$ cat src/rtl/vreduce_unit_if.sv
// Handshake bundle between the vector ALU side, the reduction unit and the
// scalar writeback consumer. Master drives the vector in and takes the scalar out.
interface vreduce_unit_if #(
   parameter int WIDTH = 32,
   parameter int LANES = 5
);
   logic                   in_valid;
   logic                   in_ready;
   logic [LANES*WIDTH-1:0] in_lanes;
   logic [1:0]             red_op;
   logic [2:0]             vl;
   logic                   out_valid;
   logic                   out_ready;
   logic [WIDTH-1:0]       out_result;
   logic [3:0]             out_flags;

   modport master (
      output in_valid, in_lanes, red_op, vl, out_ready,
      input  in_ready, out_valid, out_result, out_flags
   );

   modport slave (
      input  in_valid, in_lanes, red_op, vl, out_ready,
      output in_ready, out_valid, out_result, out_flags
   );
endinterface

$ cat src/rtl/vreduce_unit.sv
// Multi-cycle vector reduction: folds up to LANES lane results into one scalar
// (sum, signed max, signed min, xor), one lane per cycle, and produces NZCV.
module vreduce_unit #(
   parameter int WIDTH = 32,
   parameter int LANES = 5
) (
   input  logic          clk,
   input  logic          reset,
   vreduce_unit_if.slave bus
);
   // Lane index and lane count share the 3-bit width of the vl port.
   localparam int NSLOT = 8;

   typedef enum logic [1:0] {
      IDLE  = 2'd0,
      ACCUM = 2'd1,
      DONE  = 2'd2
   } state_t;

   localparam logic [1:0] OP_SUM  = 2'b00;
   localparam logic [1:0] OP_SMAX = 2'b01;
   localparam logic [1:0] OP_SMIN = 2'b10;

   state_t                 state_q, state_d;
   logic [LANES*WIDTH-1:0] lanes_q, lanes_d;
   logic [1:0]             op_q, op_d;
   logic [2:0]             vle_q, vle_d;
   logic [2:0]             idx_q, idx_d;
   logic [WIDTH-1:0]       acc_q, acc_d;
   logic                   c_q, c_d;
   logic                   v_q, v_d;
   logic [WIDTH-1:0]       result_q, result_d;
   logic [3:0]             flags_q, flags_d;

   logic [WIDTH-1:0]       lane_arr [NSLOT];
   logic [WIDTH-1:0]       cur_lane;
   logic [WIDTH-1:0]       lane0_in;
   logic [2:0]             vl_clamped;
   logic [WIDTH:0]         sum_w;
   logic                   sum_ovf;
   logic [WIDTH-1:0]       comb_acc;
   logic                   comb_c;
   logic                   comb_v;

   // Unpack the captured vector; unused slots read as zero so any idx is safe.
   genvar gi;
   generate
      for (gi = 0; gi < NSLOT; gi++) begin : g_lane
         if (gi < LANES) begin : g_real
            assign lane_arr[gi] = lanes_q[gi*WIDTH +: WIDTH];
         end else begin : g_pad
            assign lane_arr[gi] = '0;
         end
      end
   endgenerate

   assign cur_lane   = lane_arr[idx_q];
   assign lane0_in   = bus.in_lanes[WIDTH-1:0];
   assign vl_clamped = (bus.vl == 3'd0 || bus.vl > 3'(LANES)) ? 3'(LANES) : bus.vl;

   assign bus.in_ready   = (state_q == IDLE);
   assign bus.out_valid  = (state_q == DONE);
   assign bus.out_result = result_q;
   assign bus.out_flags  = flags_q;

   // One fold step of the accumulator with the current lane, plus sticky C/V.
   always_comb begin
      sum_w    = {1'b0, acc_q} + {1'b0, cur_lane};
      sum_ovf  = (acc_q[WIDTH-1] == cur_lane[WIDTH-1]) &&
                 (sum_w[WIDTH-1] != acc_q[WIDTH-1]);
      comb_acc = acc_q;
      comb_c   = c_q;
      comb_v   = v_q;
      case (op_q)
         OP_SUM: begin
            comb_acc = sum_w[WIDTH-1:0];
            comb_c   = c_q | sum_w[WIDTH];
            comb_v   = v_q | sum_ovf;
         end
         OP_SMAX: begin
            if ($signed(cur_lane) > $signed(acc_q)) comb_acc = cur_lane;
         end
         OP_SMIN: begin
            if ($signed(cur_lane) < $signed(acc_q)) comb_acc = cur_lane;
         end
         default: begin
            comb_acc = acc_q ^ cur_lane;
         end
      endcase
   end

   // Next-state and datapath next values; result/flags only load on entry to DONE.
   always_comb begin
      state_d  = state_q;
      lanes_d  = lanes_q;
      op_d     = op_q;
      vle_d    = vle_q;
      idx_d    = idx_q;
      acc_d    = acc_q;
      c_d      = c_q;
      v_d      = v_q;
      result_d = result_q;
      flags_d  = flags_q;
      case (state_q)
         IDLE: begin
            if (bus.in_valid) begin
               lanes_d = bus.in_lanes;
               op_d    = bus.red_op;
               vle_d   = vl_clamped;
               acc_d   = lane0_in;
               idx_d   = 3'd1;
               c_d     = 1'b0;
               v_d     = 1'b0;
               if (vl_clamped == 3'd1) begin
                  state_d  = DONE;
                  result_d = lane0_in;
                  flags_d  = {lane0_in[WIDTH-1], (lane0_in == '0), 2'b00};
               end else begin
                  state_d = ACCUM;
               end
            end
         end
         ACCUM: begin
            acc_d = comb_acc;
            c_d   = comb_c;
            v_d   = comb_v;
            idx_d = idx_q + 3'd1;
            if (idx_q == vle_q - 3'd1) begin
               state_d  = DONE;
               result_d = comb_acc;
               flags_d  = {comb_acc[WIDTH-1], (comb_acc == '0), comb_c, comb_v};
            end
         end
         DONE: begin
            if (bus.out_ready) state_d = IDLE;
         end
         default: begin
            state_d = IDLE;
         end
      endcase
   end

   // State register; reset abandons any operation in flight.
   always_ff @(posedge clk) begin
      if (!reset) state_q <= IDLE;
      else        state_q <= state_d;
   end

   // Datapath registers; reset clears everything so no partial result leaks out.
   always_ff @(posedge clk) begin
      if (!reset) begin
         lanes_q  <= '0;
         op_q     <= '0;
         vle_q    <= '0;
         idx_q    <= '0;
         acc_q    <= '0;
         c_q      <= 1'b0;
         v_q      <= 1'b0;
         result_q <= '0;
         flags_q  <= '0;
      end else begin
         lanes_q  <= lanes_d;
         op_q     <= op_d;
         vle_q    <= vle_d;
         idx_q    <= idx_d;
         acc_q    <= acc_d;
         c_q      <= c_d;
         v_q      <= v_d;
         result_q <= result_d;
         flags_q  <= flags_d;
      end
   end
endmodule

$ cat src/flat_wrapper.sv
// flat-port wrapper written by rule: the top's interface ports become plain ports
module vreduce_unit_flat 
#(
   parameter int WIDTH = 32,
   parameter int LANES = 5
)
  (clk, reset, bus_in_valid, bus_in_lanes, bus_red_op, bus_vl, bus_out_ready, bus_in_ready, bus_out_valid, bus_out_result, bus_out_flags);
  vreduce_unit_if #(.WIDTH(WIDTH), .LANES(LANES)) bus_i ();
  input  logic clk;
  input  logic reset;
  input wire logic [$bits(bus_i.in_valid)-1:0] bus_in_valid;
  input wire logic [$bits(bus_i.in_lanes)-1:0] bus_in_lanes;
  input wire logic [$bits(bus_i.red_op)-1:0] bus_red_op;
  input wire logic [$bits(bus_i.vl)-1:0] bus_vl;
  input wire logic [$bits(bus_i.out_ready)-1:0] bus_out_ready;
  output wire logic [$bits(bus_i.in_ready)-1:0] bus_in_ready;
  output wire logic [$bits(bus_i.out_valid)-1:0] bus_out_valid;
  output wire logic [$bits(bus_i.out_result)-1:0] bus_out_result;
  output wire logic [$bits(bus_i.out_flags)-1:0] bus_out_flags;
  assign bus_i.in_valid = bus_in_valid;
  assign bus_i.in_lanes = bus_in_lanes;
  assign bus_i.red_op = bus_red_op;
  assign bus_i.vl = bus_vl;
  assign bus_i.out_ready = bus_out_ready;
  assign bus_in_ready = bus_i.in_ready;
  assign bus_out_valid = bus_i.out_valid;
  assign bus_out_result = bus_i.out_result;
  assign bus_out_flags = bus_i.out_flags;
  vreduce_unit #(.WIDTH(WIDTH), .LANES(LANES)) u_core (.clk(clk), .reset(reset), .bus(bus_i));
endmodule
$ cat config.mk
export PLATFORM = asap7
export DESIGN_NAME = vreduce_unit_flat
export DESIGN_NICKNAME = d
export VERILOG_FILES = /design/src/rtl/vreduce_unit_if.sv /design/src/rtl/vreduce_unit.sv /design/src/flat_wrapper.sv
export SDC_FILE = /design/constraint.sdc
export NUM_CORES = 1
export LEC_CHECK = 0
export BUFFER_PORTS_ARGS = -buffer_cell BUFx2_ASAP7_75t_R
export CORE_MARGIN = 1
export CORE_UTILIZATION = 35
export CORNER = BC
export DETAILED_ROUTE_END_ITERATION = 7
export HOLD_SLACK_MARGIN = 5.0
export SLEW_MARGIN = 10
export SYNTH_ARGS = -nofsm -noshare
export SYNTH_HDL_FRONTEND = slang
export SYNTH_SLANG_ARGS = --single-unit
$ cat constraint.sdc
# times in ps, capacitances in fF
create_clock -name clk -period 880 [get_ports clk]
set_input_delay 88 -clock clk [delete_from_list [all_inputs] [get_ports clk]]
set_output_delay 88 -clock clk [all_outputs]
set_load 2 [all_outputs]
## Yosys cells after proc, flatten, opt, wreduce, memory -nomap -nowiden

Cells that the tools add are included.

- Bits in registers: 240
- Input bits: 169
- Output and inout bits: 38
- Word-level logic and storage cells: 74

- Add/subtract/negate cells: 3
- Order comparisons: 4
- Equal/unequal tests: 12
- Mux-type cells: 29
- Bitwise operators: 4
- Reduce and logical (&&, ||, !) cells: 12

Operators by type and width:

| operator | number |
|---|---|
| 32-bit two-way mux | 8 |
| 32-bit case mux with 2 select lines | 2 |
| 32-bit binary-select mux with 3-bit select | 1 |
| 32-bit case mux with 3 select lines | 1 |
| 32-bit logical NOT | 2 |
| 32-bit by 32-bit adder with 33-bit output | 1 |
| 32-bit greater-than comparator | 1 |
| 32-bit less-than comparator | 1 |
| 32-bit XOR | 1 |
| 4-bit two-way mux | 3 |
| 2-bit two-way mux | 4 |
| 4-bit case mux with 2 select lines | 1 |
| 3-bit two-way mux | 2 |
| 2-bit case mux with 3 select lines | 1 |
| 3-bit case mux with 2 select lines | 1 |
| 2-bit by 1-bit equality test with 1-bit output, second input constant | 2 |
| 2-bit equality test, second input constant | 2 |
| 4-bit >= comparator, second input constant | 1 |
| 2-bit logical NOT | 2 |
| 2-bit by 1-bit != test with 1-bit output, second input constant | 2 |
| 2-bit != test, second input constant | 2 |
| 3-bit inverter with 4-bit output | 1 |
| 1-bit case mux with 2 select lines | 2 |
| 2-bit AND reduction | 2 |
| other kinds (15) | 18 |

## Longest topological paths before layout

Gate-level depths: netlist of the first run.

- Word-level depth: 11
- Gate-level depth with buffers: 23

## Least setup slack after synthesis of the first run

Ideal clock, no wire load.

- Path type: register to register
- Start: register u_core.idx_q[2]
- End: register u_core.flags_q[2] (netlist: u_core.bus.out_flags[2])
- Setup time: 15.2 ps
- Data arrival time: 536.3 ps
- Path slack: 328.5 ps
- Stages on the path, launching flop included: 22
- Clock period less this slack: 551.5 ps
- Cell sequence: DFFHQNx1 > BUFx3 > AND2x2 > BUFx2 > AOI221x1 > NOR2x1 > FAx1 > OA31x2 > OA211x2 > OR4x1 > NAND2x1 > AOI211x1 > OA21x2 > OA21x2 > XNOR2x2 > OA22x2 > AND4x1 > AND5x1 > AND5x1 > AND5x1 > AO21x1 > OA211x2

- Longest elaborated chain between the ends: 10
- Elaborated cells between the ends (all ways): 17
- Classes of those cells: add/sub: 1; order compare: 2; eq/ne: 2; mux: 8; bitwise: 2; reduce/logical: 2

Ends and longest elaborated chain:

| item | RTL line | text |
|---|---|---|
| from (decl) | vreduce_unit.sv:28 | `logic [2:0] idx_q, idx_d;` |
| from (signal assigned) | vreduce_unit.sv:165 | `idx_q <= idx_d;` |
| 3-bit inverter with 4-bit output (not written as such) | vreduce_unit.sv:57 | `assign cur_lane = lane_arr[idx_q];` |
| 32-bit binary-select mux with 3-bit select | vreduce_unit.sv:57 |  |
| 32-bit two-way mux (not written as such) (2 in a row) | vreduce_unit.sv:57 |  |
| 32-bit less-than comparator or 32-bit greater-than comparator (tied branches) | vreduce_unit.sv:84, vreduce_unit.sv:81 |  |
| 32-bit two-way mux (on tied branches) | vreduce_unit.sv:84, vreduce_unit.sv:81 |  |
| 32-bit case mux with 3 select lines | vreduce_unit.sv:74 | `case (op_q)` |
| 32-bit logical NOT | vreduce_unit.sv:131 | `flags_d = {comb_acc[WIDTH-1], (comb_acc == '0), comb_c, comb_v};` |
| 4-bit two-way mux | vreduce_unit.sv:128 | `if (idx_q == vle_q - 3'd1) begin` |
| 4-bit case mux with 2 select lines | vreduce_unit.sv:104 | `case (state_q)` |
| to (signal assigned) | vreduce_unit.sv:170 | `flags_q <= flags_d;` |
| to (decl) | vreduce_unit.sv:33 | `logic [3:0] flags_q, flags_d;` |

Several ways; a longest one is shown, not always the timed one. The select of a mux whose other input is x is not followed.
A chain may end at the register's enable or synchronous reset.

## Final worst setup path of the first run

- Start: register u_core.idx_q[1]
- End: register u_core.flags_q[2] (netlist: u_core.bus.out_flags[2])

Same word-level chain as after synthesis.

==> results of run 1 <==
logic make-up after synthesis:
family                   count (synthesis)  share of synthesized area, %
adder cells (fa/ha/maj)                 29                         1.588
AO/OA/AOI/OAI                          646                         31.83
AND/OR/NAND/NOR                        673                         24.96
XOR/XNOR                                70                         4.598
flip-flops                             239                         28.54
buffers and inverters                  320                         8.485
Yosys cell counts (all sizes together), types with 17 or more instances:
| cell | instances |
|---|---|
| OAI21 | 35 |
| BUF | 176 |
| NAND2 | 265 |
| AND3 | 71 |
| OR4 | 18 |
| NOR2 | 52 |
| AO21 | 129 |
| OR2 | 80 |
| DFFHQN | 239 |
| AOI21 | 23 |
| AO221 | 17 |
| INV | 144 |
| AND2 | 81 |
| OA211 | 289 |
| OR3 | 59 |
| XNOR2 | 69 |
| OA21 | 53 |
| MAJ | 28 |
| AND4 | 22 |
worst max path at each step:
| stage | from | endpoint |
|---|---|---|
| global placement | u_core.idx_q[1] | u_core.bus.out_flags[2] |
| finish | u_core.idx_q[1] | u_core.bus.out_flags[2] |
| global route | u_core.idx_q[1] | u_core.bus.out_flags[2] |
| CTS | u_core.idx_q[1] | u_core.bus.out_flags[2] |
| detailed placement | u_core.idx_q[1] | u_core.bus.out_flags[2] |
| floorplan | u_core.idx_q[2] | u_core.bus.out_flags[2] |
report_power, final:
group	switching, mW	internal [mW]	leakage, nW
Clock	0.155	0.175	5.68
Sequential	0.0599	0.483	38.6
Combinational	0.423	0.398	126
flip-flops by register name, indices dropped and copies added (netlist names):
register	count
u_core.c_q	1
u_core.lanes_q	160
u_core.vle_q	3
u_core.op_q	2
u_core.v_q	1
u_core.bus.out_flags	3
u_core.acc_q	32
u_core.state_q	2
u_core.idx_q	3
u_core.bus.out_result	32
area by class of cell:
| type | count | area, µm² | share of cell area (%) |
|---|---|---|---|
| clock buffers | 21 | 5.424 | 2.091 |
| clock inverters | 3 | 0.5832 | 0.2248 |
| inverters | 144 | 6.371 | 2.456 |
| multi-input cells | 1418 | 153.8 | 59.30 |
| flip-flops and latches | 239 | 69.71 | 26.87 |
| well taps | 243 | 7.086 | 2.731 |
| repair buffers | 217 | 16.40 | 6.323 |
stage by stage:
step / instance area, µm² / power [mW] / instances
floorplan: 244.2 / 1.264 / 1977
global placement: 253.1 / 1.360 / 2260
detailed placement: 253.1 / 1.363 / 2260
CTS: 259.1 / 1.685 / 2284
global route: 259.4 / 1.736 / 2285
finish: 259.4 / 1.693 / 2285
layer usage:
layer / GRT usage (%) / up-vias / part of all wire [%]
M6: 0 / 0 / 0.027
M2: 24.91 / 10680 / 37
M5: 3.602 / 2 / 5.5
M4: 2.811 / 229 / 10
M1: - / 7154 / -
M3: 21.28 / 1410 / 47
M7: 0 / - / 0
==> results_dict.tcl, run 1 <==
set metrics [dict create \
    drc_errors 0 \
    ir_drop_uv 2136 \
    slowest_delay_ps 94 \
    finalSetupTns_ps 0 \
    overflow 0 \
    core_um2 690.2 \
    setup_slack_ps 135.7 \
    synthArstFlopShare_pct 0 \
    setup_viol 0 \
    post-place-ws_ps 161.0 \
    critPathBufInv 1 \
    grt_usage_pct 10.77 \
    worst_path_most_repeated_cell "AND5x1" \
    leakage_nw 169.8 \
    grt_max_degree 161 \
    cts.htree.levels 1 \
    rows 97 \
    vias 19480 \
    numCtsBuffers 14 \
    postSynthCellCount 1977 \
    io_buffers 206 \
    p_per_area_mw_per_mm2 6527 \
    clock_sinks 239 \
    critPathArrivalTime_ps 801 \
    antenna_cells 0 \
    reg2reg_depth 17 \
    yosysTopAreaCell "DFFHQNx1" \
    grt_pass1_wl_um 10660 \
    wirelength_um 7476 \
    cts_tree "done" \
    die_w_um 28.41 \
    vias_per_cell 8.524 \
    cts_hold_buffers 0 \
    cp.required_ps 937 \
    period_share_pct 84.57 \
    wl_m2_um 2774 \
    max_cap_viol_count 0 \
    clk_pin_slew_worst_paths_ps 24 \
    syn2layout_area_growth_pct 6.240 \
    synth_cell_types 51 \
    final_util_pct 37.59 \
    crit_slowest_cell "NAND2x1" \
    nNetsFinal 2204 \
    cts_setup_buffers 0 \
    fmax_mhz 1344 \
    first_iter_violations 623 \
    wl_per_cell_um 3.272 \
    final_cell_mix "289 x OA211x2, 262 x NAND2x1, 238 x DFFHQNx1, 207 x BUFx2, 141 x INVx1" \
    ys_top_cells_by_area "DFFHQNx1 29%, OA211x2 14%, NAND2x1 9.4%" \
    drv_slew 0 \
    clockRootBuffer "BUFx8" \
    fin_worst_hold_slack_ps 37.60 \
    cp-end-kind "register" \
    tightest_slew_ps 238.4 \
    crit_type "register to register" \
    die_y_um 28.41 \
    postCtsResizedCells 0 \
    first_pass_iters 6 \
    cp.depth 17 \
    drive_gt1_share_pct 43.98 \
    syn_avg_cell_area_um2 0.1235 \
    timing.rr.start "u_core.idx_q[1]" \
    m4WireLength_um 776 \
    rsz0062_at_grt "no" \
    place_congestion 0.6340 \
    hpwlAfterDp_um 5782 \
    ys.flop_type "DFFHQNx1" \
    hp-start "bus_in_lanes[71]" \
    crit_path_max_fanout 68 \
    clkLatencyLatePin_ps 68 \
    hold_class "input port to register" \
    syn_area_um2 244.2 \
    relSlewSlack_pct 25.51 \
    layout_commonest_cell "OA211x2" \
    min_path_cells 2 \
    r2r_setup_slack_ps 136 \
    start_util_pct 35.38 \
    ios 207 \
    critPathTopFamily "simple AND/OR/NAND/NOR gates" \
    clk_path_buf_depth 3 \
    die_area_um2 807.3 \
    r2r-end "u_core.bus.out_flags[2]" \
    final_hold_viol_count 0 \
    synth_nets 2147 \
    route.m3.wl_um 3511 \
    period_needed_ps 744.3 \
    ys_seq_elements 239 \
    status "finished clean" \
    ys_warn_count 1 \
    fin_skew_ps 6.970 \
    critPathLaunchType "register" \
    ant_nets 0 \
    yosysTopAreaCellShare_pct 28.54 \
    grt_pass1_vias 17160 \
    path_cells "BUFx6f, NAND2x1, OA21x2, AO31x2, XNOR2x2, OA211x2, OR3x1, OA21x2, OR4x2, NAND2x1, AOI211x1, AOI211x1, AND5x1, AND5x1, AND5x1, AO21x1, OA211x2" \
    fillCellCount 3397 \
    synth_seq_area_share_pct 28.54 \
    hold_end "u_core.lanes_q[71]" \
]
(Power assumes the default switching activity.)
==> inputs of run 2 (changes only) <==
==> constraint.sdc (replaced) <==
# times in ps, capacitances in fF
create_clock -name clk -period 616 [get_ports clk]
set_input_delay 61.6 -clock clk [delete_from_list [all_inputs] [get_ports clk]]
set_output_delay 61.6 -clock clk [all_outputs]
set_load 2 [all_outputs]
==> run 2 against run 1 <==
Effect of this change:
- register-to-register slack got worse by 110 ps
- largest cell class unchanged
- critical path type unchanged
- first-iteration DRC count increased by 2.9%
- highest routed layer is now M7
- clock power increased by 47%
- power increased by 45%
==> results_dict.tcl, run 2 (synthesized netlist as in run 1, its figures left out) <==
set metrics [dict create \
    status "finished clean" \
    r2r_setup_slack_ps 31 \
    rows 97 \
    max_cap_viol_count 0 \
    die_w_um 28.41 \
    slowest_delay_ps 65 \
    tightest_slew_ps 234.0 \
    numCtsBuffers 15 \
    leakage_nw 172.2 \
    drv_slew 0 \
    critPathArrivalTime_ps 639 \
    fmax_mhz 1708 \
    cts_hold_buffers 0 \
    largest_reg_flops 160 \
    cts_setup_buffers 0 \
    finalSetupTns_ps 0 \
    wl_per_cell_um 3.318 \
    pwr-share-clk_pct 19.7 \
    clk_path_buf_depth 3 \
    cts.htree.levels 1 \
    post-place-ws_ps 47.51 \
    final_hold_viol_count 0 \
    clock_sinks 239 \
    drive_gt1_share_pct 44.71 \
    top_register "u_core.lanes_q" \
    io_buffers 206 \
    nNetsFinal 2230 \
    cp-end-kind "register" \
    clockRootBuffer "BUFx8" \
    final_cell_mix "289 x OA211x2, 262 x NAND2x1, 238 x DFFHQNx1, 207 x BUFx2, 141 x INVx1" \
    overflow 0 \
    critPathLaunchType "register" \
    cp.required_ps 670 \
    core_um2 690.2 \
    syn2layout_area_growth_pct 7.099 \
    path_cells "INVx2, BUFx6f, AO211x2, AO31x2, XNOR2x2, OA211x2, OR3x1, OA21x2, OR4x2, BUFx3, NAND2x2, OR3x1, AND4x1, AND5x1, AND5x1, AND5x1, AO21x1, OA211x2" \
    multi_input_area_um2 153.8 \
    p_per_area_mw_per_mm2 9364 \
    fillCellCount 3300 \
    pwr-share-comb_pct 48.7 \
    antenna_cells 0 \
    die_area_um2 807.3 \
    postCtsResizedCells 0 \
    regArea_um2 69.71 \
    period_needed_ps 585.3 \
    first_pass_iters 4 \
    vias 19700 \
    fin_worst_hold_slack_ps 10.89 \
    vias_per_cell 8.519 \
    rsz0062_at_grt "no" \
    ant_nets 0 \
    layout_commonest_cell "OA211x2" \
    first_iter_violations 641 \
    grt_usage_pct 10.98 \
    relSlewSlack_pct 26.86 \
    ir_drop_uv 3074 \
    crit_type "register to register" \
    clk_pin_slew_worst_paths_ps 16 \
    crit_path_max_fanout 24 \
    crit_slowest_cell "DFFHQNx2" \
    worst_path_most_repeated_cell "AND5x1" \
    power.share.switching_pct 37.85 \
    setup_viol 0 \
    power.internal_mw 1.522 \
    start_util_pct 35.38 \
    die_y_um 28.41 \
    setup_slack_ps 30.68 \
    place_congestion 0.6433 \
    grt_max_degree 98 \
    p_switching_mw 0.9268 \
    period_share_pct 95.02 \
    hpwlAfterDp_um 5984 \
    hold_class "input port to register" \
    grt_pass1_vias 17040 \
    grt_pass1_wl_um 10810 \
    wirelength_um 7672 \
    sequentialPowerShare_pct 31.6 \
    drc_errors 0 \
    ios 207 \
    clkLatencyLatePin_ps 68 \
    fin_skew_ps 7.267 \
    p_total_mw 2.449 \
    cts_tree "done" \
]
-- run 2: cell types whose count changed in the layout (fill, tap and decap cells not counted) --
cell	before	now
INVx5	1	0
INVx8	0	1
BUFx3	8	33
INVx6	0	1
BUFx16f	13	12
INVx13	0	1
CKINVDCx14	1	0
BUFx4f	2	3
BUFx6f	3	4
-- run 2: layout make-up --
| class | instances | area share (%) |
|---|---|---|
| inverter | 144 | 2.436 |
| tap | 243 | 2.709 |
| clock inverter | 4 | 0.2119 |
| clock buffer | 22 | 2.119 |
| sequential | 239 | 26.65 |
| timing repair buffer | 242 | 7.041 |
| multi-input combinational | 1418 | 58.83 |
-- run 2: power by group through the flow --
| stage | clock network, mW | logic [mW] | registers (mW) |
|---|---|---|---|
| 2_1_floorplan | 0 | 1.05 | 0.754 |
| 3_5_place_dp | 0 | 1.17 | 0.790 |
| 4_1_cts | 0.484 | 1.17 | 0.773 |
| 6_report | 0.484 | 1.19 | 0.773 |
| 3_3_place_gp | 0 | 1.16 | 0.791 |
| 5_1_grt | 0.502 | 1.23 | 0.776 |
-- run 2: critical path, delay by kind of cell, from the launching register on --
| family | cells | cell delay (ps) |
|---|---|---|
| AOI/OAI and AO/OA | 6 | 129 |
| buffers and inverters | 3 | 95 |
| and+or+nand+nor | 8 | 236 |
| xor gates and xnor gates | 1 | 32 |
| DFF | 1 | 65 |
-- run 2: worst paths after layout --
check / endpoint / cells past startpoint / startpoint
hold reg to reg: u_core.vle_q[2] / 1 / u_core.vle_q[2]
hold / removal: u_core.state_q[1] / 3 / bus_out_ready
setup reg to reg: u_core.bus.out_flags[2] / 18 / u_core.idx_q[1]
setup / recovery: u_core.bus.out_flags[2] / 18 / u_core.idx_q[1]
-- run 2: stage by stage --
step | cells | util, % | area (µm²)
4_1_cts | 2312 | 37.89 | 261.5
6_report | 2312 | 37.89 | 261.5
3_5_place_dp | 2286 | 37.01 | 255.4
2_1_floorplan | 1977 | - | 244.2
3_3_place_gp | 2286 | 37.01 | 255.4
5_1_grt | 2312 | 37.89 | 261.5
-- run 2: layer usage --
metal,wire [µm],up-vias,GRT usage (%)
M1,-,7207,-
M2,2845,10830,25.47
M3,3729,1434,22.43
M4,799,213,2.868
M5,278,4,2.413
M6,5,4,0.07698
M7,13,-,0.1806
